**src/rtl/limn2600_bus_pkg.sv**
```systemverilog
// Shared types for the Limn2600 bus master: access sizes, FSM state codes,
// the latched request record and the accept-time legality check.
// Optional feature macro: LIMN2600_BUS_RMW_EN (sub-word stores via read-modify-write).
package limn2600_bus_pkg;

    localparam int BUS_DATA_W = 32;

    typedef enum logic [1:0] {
        SZ_BYTE = 2'b00,
        SZ_HALF = 2'b01,
        SZ_WORD = 2'b10,
        SZ_ILL  = 2'b11
    } size_e;

    // FSM state encoding, kept as plain constants so legacy tools can read it
    typedef logic [2:0] state_t;
    localparam state_t ST_IDLE   = 3'd0;
    localparam state_t ST_RD     = 3'd1;
    localparam state_t ST_WR     = 3'd2;
    localparam state_t ST_RMW_RD = 3'd3;
    localparam state_t ST_RMW_WR = 3'd4;
    localparam state_t ST_RESP   = 3'd5;

    typedef struct packed {
        logic                  we;
        size_e                 size;
        logic                  sgn;
        logic [BUS_DATA_W-1:0] addr;
        logic [BUS_DATA_W-1:0] wdata;
    } req_t;

    // True when a request must be answered with an error and no bus cycle
    function automatic logic req_bad(input size_e sz, input logic [1:0] a, input logic we);
        logic bad;
        bad = 1'b0;
        case (sz)
            SZ_HALF: bad = a[0];
            SZ_WORD: bad = (a != 2'b00);
            SZ_ILL:  bad = 1'b1;
            default: bad = 1'b0;
        endcase
`ifndef LIMN2600_BUS_RMW_EN
        // without RMW there is no way to write a partial word
        if (we && (sz == SZ_BYTE || sz == SZ_HALF))
            bad = 1'b1;
`else
        if (we && 1'b0)
            bad = 1'b1;
`endif
        return bad;
    endfunction

endpackage

```
**src/rtl/limn2600_lane_align.sv**
```systemverilog
// Combinational byte-lane handling: load extract + zero/sign extend, and
// (with LIMN2600_BUS_RMW_EN) store merge of sub-word data into a read word.
module limn2600_lane_align
    import limn2600_bus_pkg::*;
(
    input  logic [1:0]            addr_lo,
    input  size_e                 size,
    input  logic                  sgn,
    input  logic [BUS_DATA_W-1:0] rdata,
`ifdef LIMN2600_BUS_RMW_EN
    input  logic [BUS_DATA_W-1:0] wdata,
    output logic [BUS_DATA_W-1:0] merged,
`endif
    output logic [BUS_DATA_W-1:0] load_data
);

    logic [BUS_DATA_W-1:0] shifted;

    // Little-endian: the addressed byte lane is shifted down to bit 0
    always_comb begin
        shifted   = rdata >> {addr_lo, 3'b000};
        load_data = shifted;
        case (size)
            SZ_BYTE: load_data = sgn ? {{24{shifted[7]}}, shifted[7:0]}
                                     : {24'h0, shifted[7:0]};
            SZ_HALF: load_data = sgn ? {{16{shifted[15]}}, shifted[15:0]}
                                     : {16'h0, shifted[15:0]};
            default: load_data = shifted;
        endcase
    end

`ifdef LIMN2600_BUS_RMW_EN
    // Replace only the addressed lane(s); halves are known to be aligned here
    always_comb begin
        merged = rdata;
        case (size)
            SZ_BYTE: merged[{addr_lo, 3'b000} +: 8] = wdata[7:0];
            SZ_HALF: merged[{addr_lo[1], 4'b0000} +: 16] = wdata[15:0];
            default: merged = wdata;
        endcase
    end
`endif

endmodule

```
**src/rtl/limn2600_bus_master.sv**
```systemverilog
// Limn2600 single-word bus initiator. One request in flight; one-cycle cs
// strobe per bus phase, rdy-or-timeout completion, one response pulse.
// Optional feature macro: LIMN2600_BUS_RMW_EN (sub-word stores via read-modify-write).
module limn2600_bus_master
    import limn2600_bus_pkg::*;
#(
    parameter int TIMEOUT = 16
) (
    input  logic                  clk,
    input  logic                  rst,
    input  logic                  req_valid,
    output logic                  req_ready,
    input  logic                  req_we,
    input  logic [1:0]            req_size,
    input  logic                  req_signed,
    input  logic [BUS_DATA_W-1:0] req_addr,
    input  logic [BUS_DATA_W-1:0] req_wdata,
    output logic                  rsp_valid,
    output logic [BUS_DATA_W-1:0] rsp_rdata,
    output logic                  rsp_err,
    output logic                  bus_cs,
    output logic                  bus_we,
    output logic [BUS_DATA_W-1:0] bus_addr,
    output logic [BUS_DATA_W-1:0] bus_wdata,
    input  logic                  bus_rdy,
    input  logic [BUS_DATA_W-1:0] bus_rdata
);

    state_t                state;
    req_t                  r;
    logic [7:0]            wait_cnt;
    logic [BUS_DATA_W-1:0] load_data;
    logic                  in_bus;
`ifdef LIMN2600_BUS_RMW_EN
    logic [BUS_DATA_W-1:0] merged;
`endif

    assign req_ready = (state == ST_IDLE) && !rst;
    assign in_bus    = (state == ST_RD) || (state == ST_WR) ||
                       (state == ST_RMW_RD) || (state == ST_RMW_WR);

    limn2600_lane_align u_align (
        .addr_lo   (r.addr[1:0]),
        .size      (r.size),
        .sgn       (r.sgn),
        .rdata     (bus_rdata),
`ifdef LIMN2600_BUS_RMW_EN
        .wdata     (r.wdata),
        .merged    (merged),
`endif
        .load_data (load_data)
    );

    // Request FSM; bus_cs and rsp_valid are single-cycle pulses by default-clear
    always_ff @(posedge clk or posedge rst) begin
        if (rst) begin
            state     <= ST_IDLE;
            r         <= '0;
            wait_cnt  <= 8'd0;
            rsp_valid <= 1'b0;
            rsp_err   <= 1'b0;
            rsp_rdata <= '0;
            bus_cs    <= 1'b0;
            bus_we    <= 1'b0;
            bus_addr  <= '0;
            bus_wdata <= '0;
        end else begin
            bus_cs    <= 1'b0;
            rsp_valid <= 1'b0;
            rsp_err   <= 1'b0;
            rsp_rdata <= '0;
            case (state)
                ST_IDLE: begin
                    if (req_valid) begin
                        r        <= '{we: req_we, size: size_e'(req_size), sgn: req_signed,
                                      addr: req_addr, wdata: req_wdata};
                        bus_addr <= {req_addr[31:2], 2'b00};
                        wait_cnt <= 8'd0;
                        if (req_bad(size_e'(req_size), req_addr[1:0], req_we)) begin
                            state     <= ST_RESP;
                            rsp_valid <= 1'b1;
                            rsp_err   <= 1'b1;
                        end else if (!req_we) begin
                            state  <= ST_RD;
                            bus_cs <= 1'b1;
                            bus_we <= 1'b0;
                        end else if (size_e'(req_size) == SZ_WORD) begin
                            state     <= ST_WR;
                            bus_cs    <= 1'b1;
                            bus_we    <= 1'b1;
                            bus_wdata <= req_wdata;
                        end else begin
`ifdef LIMN2600_BUS_RMW_EN
                            state  <= ST_RMW_RD;
                            bus_cs <= 1'b1;
                            bus_we <= 1'b0;
`else
                            state     <= ST_RESP;
                            rsp_valid <= 1'b1;
                            rsp_err   <= 1'b1;
`endif
                        end
                    end
                end
                ST_RESP: state <= ST_IDLE;
                default: begin
                    // rdy only counts after the cs cycle of the current phase
                    if (in_bus && !bus_cs) begin
                        if (bus_rdy) begin
`ifdef LIMN2600_BUS_RMW_EN
                            if (state == ST_RMW_RD) begin
                                state     <= ST_RMW_WR;
                                bus_cs    <= 1'b1;
                                bus_we    <= 1'b1;
                                bus_wdata <= merged;
                                wait_cnt  <= 8'd0;
                            end else
`endif
                            begin
                                state     <= ST_RESP;
                                rsp_valid <= 1'b1;
                                bus_we    <= 1'b0;
                                if (state == ST_RD)
                                    rsp_rdata <= load_data;
                            end
                        end else if (wait_cnt == 8'(TIMEOUT - 1)) begin
                            state     <= ST_RESP;
                            rsp_valid <= 1'b1;
                            rsp_err   <= 1'b1;
                            bus_we    <= 1'b0;
                        end else begin
                            wait_cnt <= wait_cnt + 8'd1;
                        end
                    end else if (!in_bus) begin
                        state <= ST_IDLE;
                    end
                end
            endcase
        end
    end

endmodule
```
**config.mk**
```make
export PLATFORM = asap7
export DESIGN_NAME = limn2600_bus_master
export DESIGN_NICKNAME = d
export VERILOG_FILES = /design/src/rtl/limn2600_bus_pkg.sv /design/src/rtl/limn2600_lane_align.sv /design/src/rtl/limn2600_bus_master.sv
export SDC_FILE = /design/constraint.sdc
export NUM_CORES = 1
export LEC_CHECK = 0
export BUFFER_PORTS_ARGS = -buffer_cell BUFx2_ASAP7_75t_R
export CAP_MARGIN = 20
export CORE_MARGIN = 1
export CORE_UTILIZATION = 45
export CORNER = BC
export DETAILED_ROUTE_END_ITERATION = 10
export PLACE_DENSITY = 0.72
export SETUP_SLACK_MARGIN = 50.0
export SYNTH_ARGS = -nofsm -noshare
export SYNTH_HDL_FRONTEND = slang
export SYNTH_SLANG_ARGS = --single-unit
```
**constraint.sdc**
```tcl
# times in ps, capacitances in fF
create_clock -name clk -period 680 [get_ports clk]
set_input_delay 34 -clock clk [delete_from_list [all_inputs] [get_ports clk]]
set_output_delay 34 -clock clk [all_outputs]
set_load 1 [all_outputs]
```
# After elaboration in Yosys (flattened, before gate mapping)
# Cells that the tools add are included.
[classes]
add_sub_neg = 1
n_eq_ne = 17
shift = 1
n_mux = 49
bitwise = 2
n_reduce_logical = 21
[ops]
columns = ["operator", "count"]
rows = [
  ["$mux W32", 6],
  ["$pmux W32 S2", 1],
  ["$mux W8", 4],
  ["$shr A32 B5 Y32", 1],
  ["$mux W1", 24],
  ["$mux W3", 8],
  ["$pmux W8 S2", 1],
  ["$reduce_and A5 Y1", 2],
  ["$add A8 B1 Y8 const B", 1],
  ["$eq A8 B4 Y1 const B", 1],
  ["$eq A3 B2 Y1 const B", 2],
  ["$eq A3 B3 Y1 const B", 2],
  ["$ne A2 B2 Y1 const B", 3],
  ["$pmux W1 S2", 3],
  ["$pmux W3 S2", 1],
  ["$reduce_and A6 Y1", 1],
  ["$ne A5 B3 Y1 const B", 1],
  ["$eq A2 B1 Y1 const B", 2],
  ["$eq A2 B2 Y1 const B", 2],
  ["$logic_not A2 Y1", 2],
  ["$logic_or A1 B1 Y1", 4],
  ["$ne A4 B1 Y1 const B", 1],
  ["$reduce_bool A2 Y1", 2],
  ["$eq A3 B1 Y1 const B", 1],
  ["other kinds (11)", 15],
]
[totals]
ff_bits = 114
in_bits = 104
out_inout_bits = 101
wordCells = 103

# Logic depth before layout (Yosys ltp)
# Gate-level depths: netlist (run 1).
[depth]
ltp_word = 9
ltp_mapped = 7
ltp_nobuf = 5

# Hierarchy
# Synthesis (run 1) repeated with hierarchy kept, for this count alone.
[unflattened]
cells_unflattened = 638
area_unflattened_um2 = 91.446
[modules_own_cells]
columns = ["module", "n_inst", "cells_each", "area_per_inst_um2", "seq_area_each_um2"]
rows = [
  ["limn2600_bus_master", 1, 490, 77.974, 43.215],
  ["limn2600_lane_align", 1, 148, 13.472, 0.000],
]

# Worst setup path before layout (run 1)
# Ideal clock, no wire load.
[synth_path]
path_kind = "input -> output"
start = "input port rst"
end = "output port req_ready"
arrival_time_ps = 318.8
t_required_ps = 646.0
slack_ps = 327.2
path_stages = 2
path_buffers = 0
path_cell_list = "INVx1 AND2x2"
[synth_between]
elab_chain_cells = 2
[synth_lines]
columns = ["element", "line_no", "source"]
rows = [
  ["from (decl)", "limn2600_bus_master.sv:10", "input logic rst,"],
  ["$logic_not A1 Y1 (no line)", "n/a", ""],
  ["$logic_and A1 B1 Y1", "limn2600_bus_master.sv:38", "assign req_ready = (state == ST_IDLE) && !rst;"],
  ["to (decl)", "limn2600_bus_master.sv:12", "output logic req_ready,"],
]
# Every way passes these cells.

# Worst setup path after layout (run 1)
[layout_path]
start = "register state[2]"
end = "register wait_cnt[3]"
[layout_between]
elab_chain_cells = 7
elab_cells_between_ends = 17
cone_classes = "8 x eq/ne; 1 x mux; 1 x bitwise; 7 x reduce/logical"
[layout_lines]
columns = ["element", "line_no", "source"]
rows = [
  ["from (decl)", "limn2600_bus_master.sv:29", "state_t state;"],
  ["from (signal assigned)", "limn2600_bus_master.sv:57", "state <= ST_IDLE;"],
  ["from (signal assigned)", "limn2600_bus_master.sv:80", "state <= ST_RESP;"],
  ["from (signal assigned)", "limn2600_bus_master.sv:84", "state <= ST_RD;"],
  ["$eq A3 B1 Y1 / $eq A3 B2 Y1 (equally long branches)", "limn2600_bus_master.sv:39", "assign in_bus = (state == ST_RD) || (state == ST_WR) ||"],
  ["$logic_or A1 B1 Y1 (2 in series)", "limn2600_bus_master.sv:39", ""],
  ["$logic_or A1 B1 Y1", "limn2600_bus_master.sv:40", "(state == ST_RMW_RD) || (state == ST_RMW_WR);"],
  ["$logic_and A1 B1 Y1", "limn2600_bus_master.sv:108", "if (in_bus && !bus_cs) begin"],
  ["$reduce_bool A2 Y1 (no line)", "n/a", ""],
  ["$reduce_and A5 Y1 (no line)", "n/a", ""],
  ["to (signal assigned)", "limn2600_bus_master.sv:132", "wait_cnt <= wait_cnt + 8'd1;"],
  ["to (decl)", "limn2600_bus_master.sv:31", "logic [7:0] wait_cnt;"],
]
# Several ways; a longest one is shown, not always the timed one.
# A chain may end at the register's enable or synchronous reset.

==> run metrics, run 1 <==
status=finished clean; pwr dens=11270 nW/um2; Clock Path Buffers=2; area delta synth->final=35.16%; root buf cell=BUFx4; Yosys cell types=37; die area=249.9 um2; routed wire length=2103 um; worst hold endpoint=rsp_rdata[30]; Fin. Hold Viols=0; Data arrival, critical path=357 ps; height of the die=15.81 um; CP startpoint kind=flip-flop; max_cap viols=0; Hold Buf Count CTS=71; DRT Pass-1 Iters=4; largest family of logic cells by synthesized area=compound AO/OA/AOI/OAI gates; post-route ant nets=0; DR WL/cell=1.926 um; Sink Count=114; gr ovfl total=0; Final min period=312.4 ps; Setup crit start=state[2]; nets=1084; synthesized cell area=85.80 um2; largest net degree at the start of global routing=70; DRC viols=0; commonest non-fill, non-tap cells in the layout=BUFx2, DFFASRHQNx1, TIEHIx1; Compound-Gate Fraction of Synth Area=23.42%; PostCTS Resize Cnt=0; Static Leak=57.71 nW; Fill cells=1022; Die W=15.81 um; Core Area=185.9 um2; vias in the first global route=6740; f_max=3201 MHz; Final TNS setup=0 ps; simple-gate portion of the synthesized area=15.89%; share of post-route cells with drive strength above 1=48.99%; sequential share of power=31.2%; CTS H-tree lvls=4; vias=7126; fin area=116.0 um2; Cells after Synth=612; Synth Warn #=1; Reg clk slew, reported paths=11 ps; nature of the critical path endpoint=flip-flop; row cnt=50; Inserted Clock Buffers=17; gr usage total=10.30%; dpl cell area=105.4 um2; most common cell after layout, fill and taps aside=BUFx2; Worst Path Class, Setup=reg -> reg; worst setup margin=367.6 ps; # setup viols final=0; sequential share of the synthesized area=50.37%; global-route wire length before repair=3306 um; Port Buffers=202; Max Slew Vio Count=0; worst r2r dst=wait_cnt[3]; Seq cells post-synth=114; worst vdd ir=3.236 mV; xor-xnor portion of the synthesized cell area=0.3908%; initial DRC count=208; Min-Delay Startpoint=bus_rdata[30]; via/cell ratio=6.526; R2R depth=6; Ports=205; Clock Power Share=23.6%; Clock Skews=3.635 ps; Clk Latency, worst-skew pair=61 ps; RSZ-0062 raised after global routing=no; fin crit share=45.95%; Sw Ratio=33.86%; slew margin rel.=43.12%; slew of the pin with the lowest slew margin=182.0 ps; reg2reg start=state[2]; P_sw=0.4426 mW; Pint=0.8644 mW; Comb pwr share=45.1%; CP max FO=42; fraction of the mapped netlist area in adder cells=0%; critical path data required time=725 ps; Mean Syn Cell Area=0.1402 um2; flop2flop setup slack=368 ps; # diodes=0; Place WS=388.6 ps; Post-CTS Setup Inserts=0; TritonCTS clock tree=done; HPWL Detailed=1452 um; routability cong.=0.5846; starting density of the core=46.16%; hold path cells=3; HP Class=in -> reg
[critical path, cell delays in order, from the launching register on]
cell	delay, ps
DFFASRHQNx1	68
AND3x1	23
BUFx3	33
NAND2x1	61
BUFx3	41
AND2x2	24
OA21x2	17
[power groups by stage]
stage,combinational (mW),sequential [mW],clock [mW]
2_1_floorplan,0.477,0.392,0
3_3_place_gp,0.577,0.411,0
3_5_place_dp,0.578,0.412,0
4_1_cts,0.589,0.408,0.312
5_1_grt,0.618,0.414,0.320
6_report,0.590,0.408,0.309
[synthesized netlist by cell type (all sizes together)]
library cell,instances,area (um2)
AO221,3,0.4374
TIELO,1,0.04374
AO33,1,0.1458
BUF,43,3.353
NOR2,4,0.3499
OR2,9,0.7873
AND4,3,0.3208
NAND2,12,1.050
OA211,12,1.400
AO22,9,1.181
AND3,14,1.239
OR4,4,0.4228
DFFASRHQN,114,43.22
XNOR2,2,0.3353
OAI22,1,0.1458
OA21,97,9.900
AOI21,4,0.4666
NOR3,2,0.3208
TIEHI,1,0.04374
OAI21,5,0.5832
OR5,35,4.082
AO211,1,0.2333
NAND3,1,0.1604
OR3,5,0.4374
AND2,49,4.345
INV,115,5.088
AND5,1,0.1166
AO21,64,5.599
[kinds of logic (layout without fill, tap and decap cells)]
kind of cell / Yosys count / after routing
AOI/OAI and AO/OA: 197 / 197
xor gates and xnor gates: 2 / 2
buffers and inverters: 158 / 424
DFF: 114 / 114
other: 2 / 116
and+or+nand+nor: 139 / 139
[cell type report]
class	instances	area [um2]	share of cell area, %
Sequential cell	114	43.22	37.26
Inverter	115	5.103	4.400
Tap cell	100	2.916	2.514
Multi-Input combinational cell	338	34.06	29.37
Clock inverter	6	0.4957	0.4275
Timing Repair Buffer	278	20.31	17.51
Tie cell	116	5.074	4.375
Clock buffer	25	4.797	4.136
[worst max-delay path by stage]
stage,endpoint,depth (start not counted)
6_report,wait_cnt[3],6
5_1_grt,wait_cnt[3],6
4_1_cts,wait_cnt[3],6
3_5_place_dp,wait_cnt[3],6
3_3_place_gp,wait_cnt[3],6
2_1_floorplan,req_ready,2
[sequential cells by signal, summed over array words and instances, names as in the netlist]
signal     flops
rsp_rdata     32
rsp_valid      1
bus_wdata     32
r              5
bus_we         1
wait_cnt       8
state          3
rsp_err        1
bus_cs         1
bus_addr      30
[metal layers]
layer | up-vias | GRT usage, % | wire length, um
M2 | 3789 | 22.56 | 722
M5 | 0 | 3.338 | 102
M7 | - | 0 | 0
M1 | 2678 | - | -
M3 | 529 | 20.69 | 1011
M4 | 130 | 4.007 | 266
M6 | 0 | 0 | 0
[metrics by stage]
stage | hold WS [ps] | utilization (%) | total power, mW | std cells
finish | 2.303 | 62.38 | 1.307 | 1092
CTS | 0.09544 | 62.31 | 1.309 | 1090
floorplan | 38.88 | - | 0.8689 | 726
global route | 0.2539 | 62.38 | 1.352 | 1092
global placement | 44.48 | 56.67 | 0.9876 | 988
detailed placement | 44.97 | 56.67 | 0.9901 | 988
No activity file was read; power rests on OpenSTA's default activity.
==> run 2, diff against run 1 <==
Settings changed: ABC_AREA set to 1, PLACE_DENSITY 0.72 to 0.74.
Clock period 680 ps to 270 ps, I/O delays scaled along.
==> run 2 against run 1 <==
Compared with the run above:
- fmax up 47%
- final cell count up 31%
- sequential share of layout area fell by 6.5 points
- setup slack got worse by 310 ps
- register-to-register slack lost 310 ps
- count of clock-buffer cells in the layout down 3
- non-clock buffer count rose by 277
- sequential cell count stayed put
- sequential power grew to 2.5 times the previous value
- routed wire length up 17%
- clock power rose by 150%
- core utilization is 10 points higher
- critical endpoint is now wait_cnt[5]
==> run metrics, run 2 <==
status=finished clean; R2R depth=8 (+2); fin util=72.77% (+10 points); Yosys cell types=32 (-14%); via/cell ratio=5.789 (-11%); starting density of the core=46.14% (about the same); Ports=205 (unchanged); Reg area=43.22 um2 (unchanged); worst vdd ir=8.288 mV (+160%); CTS H-tree lvls=4 (unchanged); worst setup margin=56.91 ps (-310.7 ps); DRC viols=0 (unchanged); vias in the first global route=7421 (+10%); Fill cells=854 (-16%); global-route wire length before repair=3567 um (+7.9%); Clock Path Buffers=2 (unchanged); # diodes=0 (unchanged); Die W=16.08 um (+1.7%); post-route ant nets=0 (unchanged); die area=258.5 um2 (+3.5%); Fin. Hold Viols=0 (unchanged); HPWL Detailed=1441 um (-0.80%); DR WL/cell=1.733 um (-10%); worst r2r dst=wait_cnt[5]; reg2reg start=state[1]; Top FF cell, synth=DFFASRHQNx1; Static Leak=71.76 nW (+24%); Post-synth top cells=NAND2x1, INVx1, DFFASRHQNx1, NOR2x1, AO21x1; Core Area=193.3 um2 (+4.0%); root buf cell=BUFx4; max_cap viols=0 (unchanged); post-synth top area share=48.45% (-1.9 points); height of the die=16.08 um (+1.7%); DRT Pass-1 Iters=4 (unchanged); Clock Skews=4.815 ps (+1.181 ps); row cnt=51 (+2.0%); Reg clk slew, reported paths=11 ps (about the same); share of post-route cells with drive strength above 1=47.73% (-1.3 points); pwr dens=26240 nW/um2 (+130%); synth top area cells=DFFASRHQNx1, NAND2x1, AOI21x1, INVx1, NOR2x1; area delta synth->final=57.72%; routability cong.=0.5761 (-1.5%); slew margin rel.=63.42% (+20 points); Clk Latency, worst-skew pair=63 ps (+2 ps); worst hold endpoint=bus_cs; CP startpoint kind=flip-flop; HP Class=in -> reg; synthesized cell area=89.20 um2 (+4.0%); gr usage total=10.66% (+0.36 points); most common cell in the netlist=NAND2x1; async set-or-reset flop fraction in the synthesized netlist=100.0% (unchanged); fin crit share=78.92% (+33 points); Synth Warn #=1 (unchanged); slew of the pin with the lowest slew margin=117.1 ps (-64.96 ps); f_max=4693 MHz (+47%); Place WS=32.73 ps (-355.9 ps); Final min period=213.1 ps (-99.35 ps); critical path data required time=317 ps (-408 ps); gr ovfl total=0 (unchanged); cell accounting for the most synthesized area=DFFASRHQNx1; Post-Route Hold Slack=0.5303 ps (-1.772 ps); Cells after Synth=658 (+7.5%); Inserted Clock Buffers=17 (unchanged); Multi-input gate area=37.63 um2 (+10%); Port Buffers=202 (unchanged); largest net degree at the start of global routing=42 (-40%); Max Slew Vio Count=0 (unchanged); hold path cells=6 (+3); Sink Count=114 (unchanged); nets=1415 (+31%); # setup viols final=0 (unchanged); Seq cells post-synth=114 (unchanged); Final TNS setup=0 ps (unchanged); commonest non-fill, non-tap cells in the layout=BUFx2, NAND2x1, INVx1; most common cell after layout, fill and taps aside=BUFx2; initial DRC count=139 (-33%); sequential share of the synthesized area=48.45% (-1.9 points); TritonCTS clock tree=done; flop2flop setup slack=57 ps (-311 ps); nature of the critical path endpoint=flip-flop; vias=8255 (+16%); Data arrival, critical path=260 ps (-97 ps); RSZ-0062 raised after global routing=no; CP max FO=7 (-83%); routed wire length=2471 um (+17%); largest registers=bus_wdata: 32 flops, rsp_rdata: 32 flops, bus_addr: 30 flops; Tot Pwr=3.692 mW (+180%); Mean Syn Cell Area=0.1356 um2 (-3.3%); Worst Path Class, Setup=reg -> reg; Min-Delay Startpoint=req_size[1]
-- run 2: cell count changes in the layout (fill, tap and decap cells not counted), moves of 33 or more --
| cell | before | now |
|---|---|---|
| AOI21x1 | 4 | 47 |
| NAND2x1 | 12 | 131 |
| OR5x1 | 35 | 1 |
| NOR2x1 | 4 | 53 |
| AND2x2 | 48 | 15 |
| OA21x2 | 97 | 17 |
| BUFx2 | 277 | 534 |
-- run 2: repair_timing --
| item | in CTS | in global routing |
|---|---|---|
| pin swaps | 1 | 1 |
| setup endpoints to repair | 30 | 36 |
| hold endpoints to repair | 139 | 118 |
| resized for setup | 2 | 4 |
| hold buffers | 221 | 111 |
| setup buffers | 5 | 2 |
-- run 2: cell families after synthesis --
kind of cell,share of synthesized area [%]
simple gates,24.09
buf+inv,9.398
compound gates,17.60
flops,48.45
xor+xnor,0.3596
other cells,0.09807
-- run 2: layer usage --
layer / vias to the layer above / wire, um / GRT usage (%)
M7: - / 0 / 0
M6: 0 / 0 / 0
M5: 0 / 116 / 3.861
M4: 133 / 259 / 3.931
M3: 617 / 1322 / 22.32
M2: 4310 / 772 / 21.97
M1: 3195 / - / -
-- run 2: power by group --
group | switching (mW) | leakage (nW) | internal, mW
registers | 0.151 | 12.4 | 0.874
logic | 0.992 | 54.6 | 0.905
clock network | 0.298 | 4.77 | 0.471
total | 1.44 | 71.8 | 2.25
-- run 2: how the worst max path moves through the flow --
stage | start | end | slack (ps) | cells after the start
floorplan | wait_cnt[0] | wait_cnt[2] | 69 | 6
global placement | state[1] | wait_cnt[0] | 36 | 5
detailed placement | state[1] | wait_cnt[0] | 33 | 5
CTS | state[0] | bus_wdata[28] | 52 | 8
global route | state[1] | wait_cnt[5] | 50 | 8
finish | state[1] | wait_cnt[5] | 57 | 8
-- run 2: stage by stage --
stage	std cells	instance area, um2
after floorplan	772	94.20
final	1426	140.7
after global routing	1426	140.7
after global placement	1055	110.5
after CTS	1313	132.3
after detailed placement	1055	110.5
-- run 2: critical path, cell delays in order (launching register included) --
cell and delay [ps]:
DFFASRHQNx1 52, BUFx3 23, NAND2x1 10, NOR2x1 26
NOR3x1 28, AOI21x1 13, BUFx3 20, BUFx3 15
OAI21x1 9
-- run 2: final cells by class --
class,count,share of cell area [%]
clock buffer,22,3.099
clock inverter,10,0.6218
multi-input combinational,381,26.75
sequential,114,30.72
tie,116,3.607
tap,102,2.114
inverter,126,3.949
timing repair buffer,555,29.14
==> run 3, diff against run 2 <==
Settings changed: PLACE_DENSITY 0.74 to 0.72.
Clock period 270 ps to 210 ps, I/O delays scaled along.
==> run 3 against run 2 <==
Compared with the run above:
- routed wire length rose by 20%
- sequential power rose by 31%
- largest power group unchanged
- critical path type unchanged
- highest routed layer unchanged
- sequential share of layout area fell by 3.2 points
- critical endpoint is now bus_wdata[1]
- global-route usage rose by 0.93 points
- combinational power rose by 53%
==> run metrics, run 3 (synthesis gave the netlist of run 2 again) <==
status=finished clean; slew margin rel.=32.07% (-31 points); Clk Latency, worst-skew pair=63 ps (about the same); DR WL/cell=1.946 um (+12%); largest net degree at the start of global routing=84 (+100%); gr ovfl total=0 (unchanged); final cell count without fillers=1522 (+6.7%); DRT Pass-1 Iters=5 (+1); CP max FO=5 (-2); M4 wire length=319 um (+23%); critical path data required time=257 ps (-60 ps); fin util=81.16% (+8.4 points); row cnt=51 (unchanged); HP Class=in -> reg; die area=258.5 um2 (unchanged); Sink Count=114 (unchanged); nets=1511 (+6.8%); worst vdd ir=11.10 mV (+34%); Core Area=193.3 um2 (unchanged); HPWL Detailed=1418 um (-1.6%); Ports=205 (unchanged); # setup viols final=0 (unchanged); gr usage total=11.59% (+0.93 points); area delta synth->final=75.91%; Worst Path Class, Setup=reg -> reg; Final min period=186.7 ps (-26.39 ps); global-route wire length before repair=3886 um (+8.9%); placed insts=1067 (+1.1%); max_cap viols=0 (unchanged); share of post-route cells with drive strength above 1=56.13% (+8.4 points); Die W=16.08 um (unchanged); Tot Pwr=5.229 mW (+42%); Clock Skews=4.877 ps (+0.06144 ps); height of the die=16.08 um (unchanged); fin area=156.9 um2 (+12%); RSZ-0062 raised after global routing=yes; f_max=5356 MHz (+14%); routability cong.=0.5706 (-0.95%); Data arrival, critical path=234 ps (-27 ps); CTS H-tree lvls=4 (unchanged); Inserted Clock Buffers=17 (unchanged); Reg clk slew, reported paths=11 ps (about the same); Fin. Hold Viols=0 (unchanged); routed wire length=2962 um (+20%); dpl cell area=112.2 um2 (+1.6%); slew of the pin with the lowest slew margin=217.4 ps (+100.3 ps); WL M2=902 um (+17%); vias=9080 (+10%); via/cell ratio=5.966 (+3.1%); CP peak stage delay=50 ps (-2 ps); hold path cells=6 (unchanged); initial DRC count=189 (+36%); starting density of the core=46.14% (unchanged); DRC viols=0 (unchanged); fin crit share=88.90% (+10 points); root buf cell=BUFx4; Final TNS setup=0 ps (unchanged); nature of the critical path endpoint=flip-flop; most common cell after layout, fill and taps aside=BUFx2; post-route ant nets=0 (unchanged); largest registers=bus_wdata: 32 flops, rsp_rdata: 32 flops, bus_addr: 30 flops; commonest non-fill, non-tap cells in the layout=BUFx2, INVx1, DFFASRHQNx1, TIEHIx1, NAND2x1; CP startpoint kind=flip-flop; Port Buffers=202 (unchanged); Max Slew Vio Count=0 (unchanged); R2R depth=9 (+1); CP max stage cell=DFFASRHQNx1; CP cell instances=NAND3x2 -> NOR2x2 -> INVx2 -> NOR2x2 -> NAND2x2 -> BUFx6f -> BUFx6f -> NAND2x1 -> NAND2x1; pwr dens=33320 nW/um2 (+27%); wire length on M3=1620 um (+23%); Clock Path Buffers=2 (unchanged); # diodes=0 (unchanged); Static Leak=89.31 nW (+24%); vias in the first global route=8141 (+9.7%); TritonCTS clock tree=done
run 3: cell count changes in the layout (fill, tap and decap cells not counted), moves of 7 or more:
cell / change
NOR2x1: -39
NOR2x2: +39
BUFx3: +32
BUFx2: +27
BUFx6f: +21
NAND2x1: -21
NAND2x2: +21
BUFx12f: +14
INVx1: -7
run 3: final timing paths:
check | startpoint | to | slack [ps]
hold reg to reg | bus_we | bus_we | 39
min in group asynchronous | rst | bus_wdata[31] | 4
hold / removal | bus_rdata[12] | rsp_rdata[4] | 0.8
max in group asynchronous | rst | r[65] | 128
setup reg to reg | state[0] | bus_wdata[1] | 23
setup / recovery | state[0] | bus_wdata[1] | 23
run 3: repair_timing:
item                       in CTS  in global routing
gates resized for setup       117                 22
hold endpoints to repair      221                 75
setup buffers                  33                 14
setup endpoints to repair     115                115
pin swaps                      49                 33
cloned                         15                  1
hold buffers                  231                129
run 3: area by class of cell:
class	instances	area, um2
multi-input combinational	381	41.39
clock buffer	19	3.776
timing repair buffer	651	53.13
clock inverter	13	1.633
sequential	114	43.22
fill	740	36.42
tie	116	5.074
tap	102	2.974
inverter	126	5.715
run 3: stage by stage:
| step | hold slack [ps] | worst slack [ps] |
|---|---|---|
| floorplan | 10.11 | 12.02 |
| global placement | 24.09 | 7.067 |
| detailed placement | 24.82 | 2.344 |
| CTS | -15.88 | 23.56 |
| global route | 0.5207 | 16.77 |
| finish | 0.7701 | 23.31 |
run 3: worst max-delay path, delay by kind of cell (launching register included):
kind | cells | cell delay (ps)
buf+inv | 3 | 41
flops | 1 | 50
simple gates | 6 | 78
run 3: where the power goes:
group / switching [mW] / leakage [nW] / internal (mW)
Combinational: 1.47 / 72.4 / 1.44
Clock: 0.417 / 4.53 / 0.545
Sequential: 0.231 / 12.4 / 1.12
run 3: layer usage:
layer  GRT usage, %  share of wire (%)
M4            4.142                 11
M3            24.48                 55
M6                0                  0
M5            3.517                4.0
M2            24.36                 30
M7                0                  0
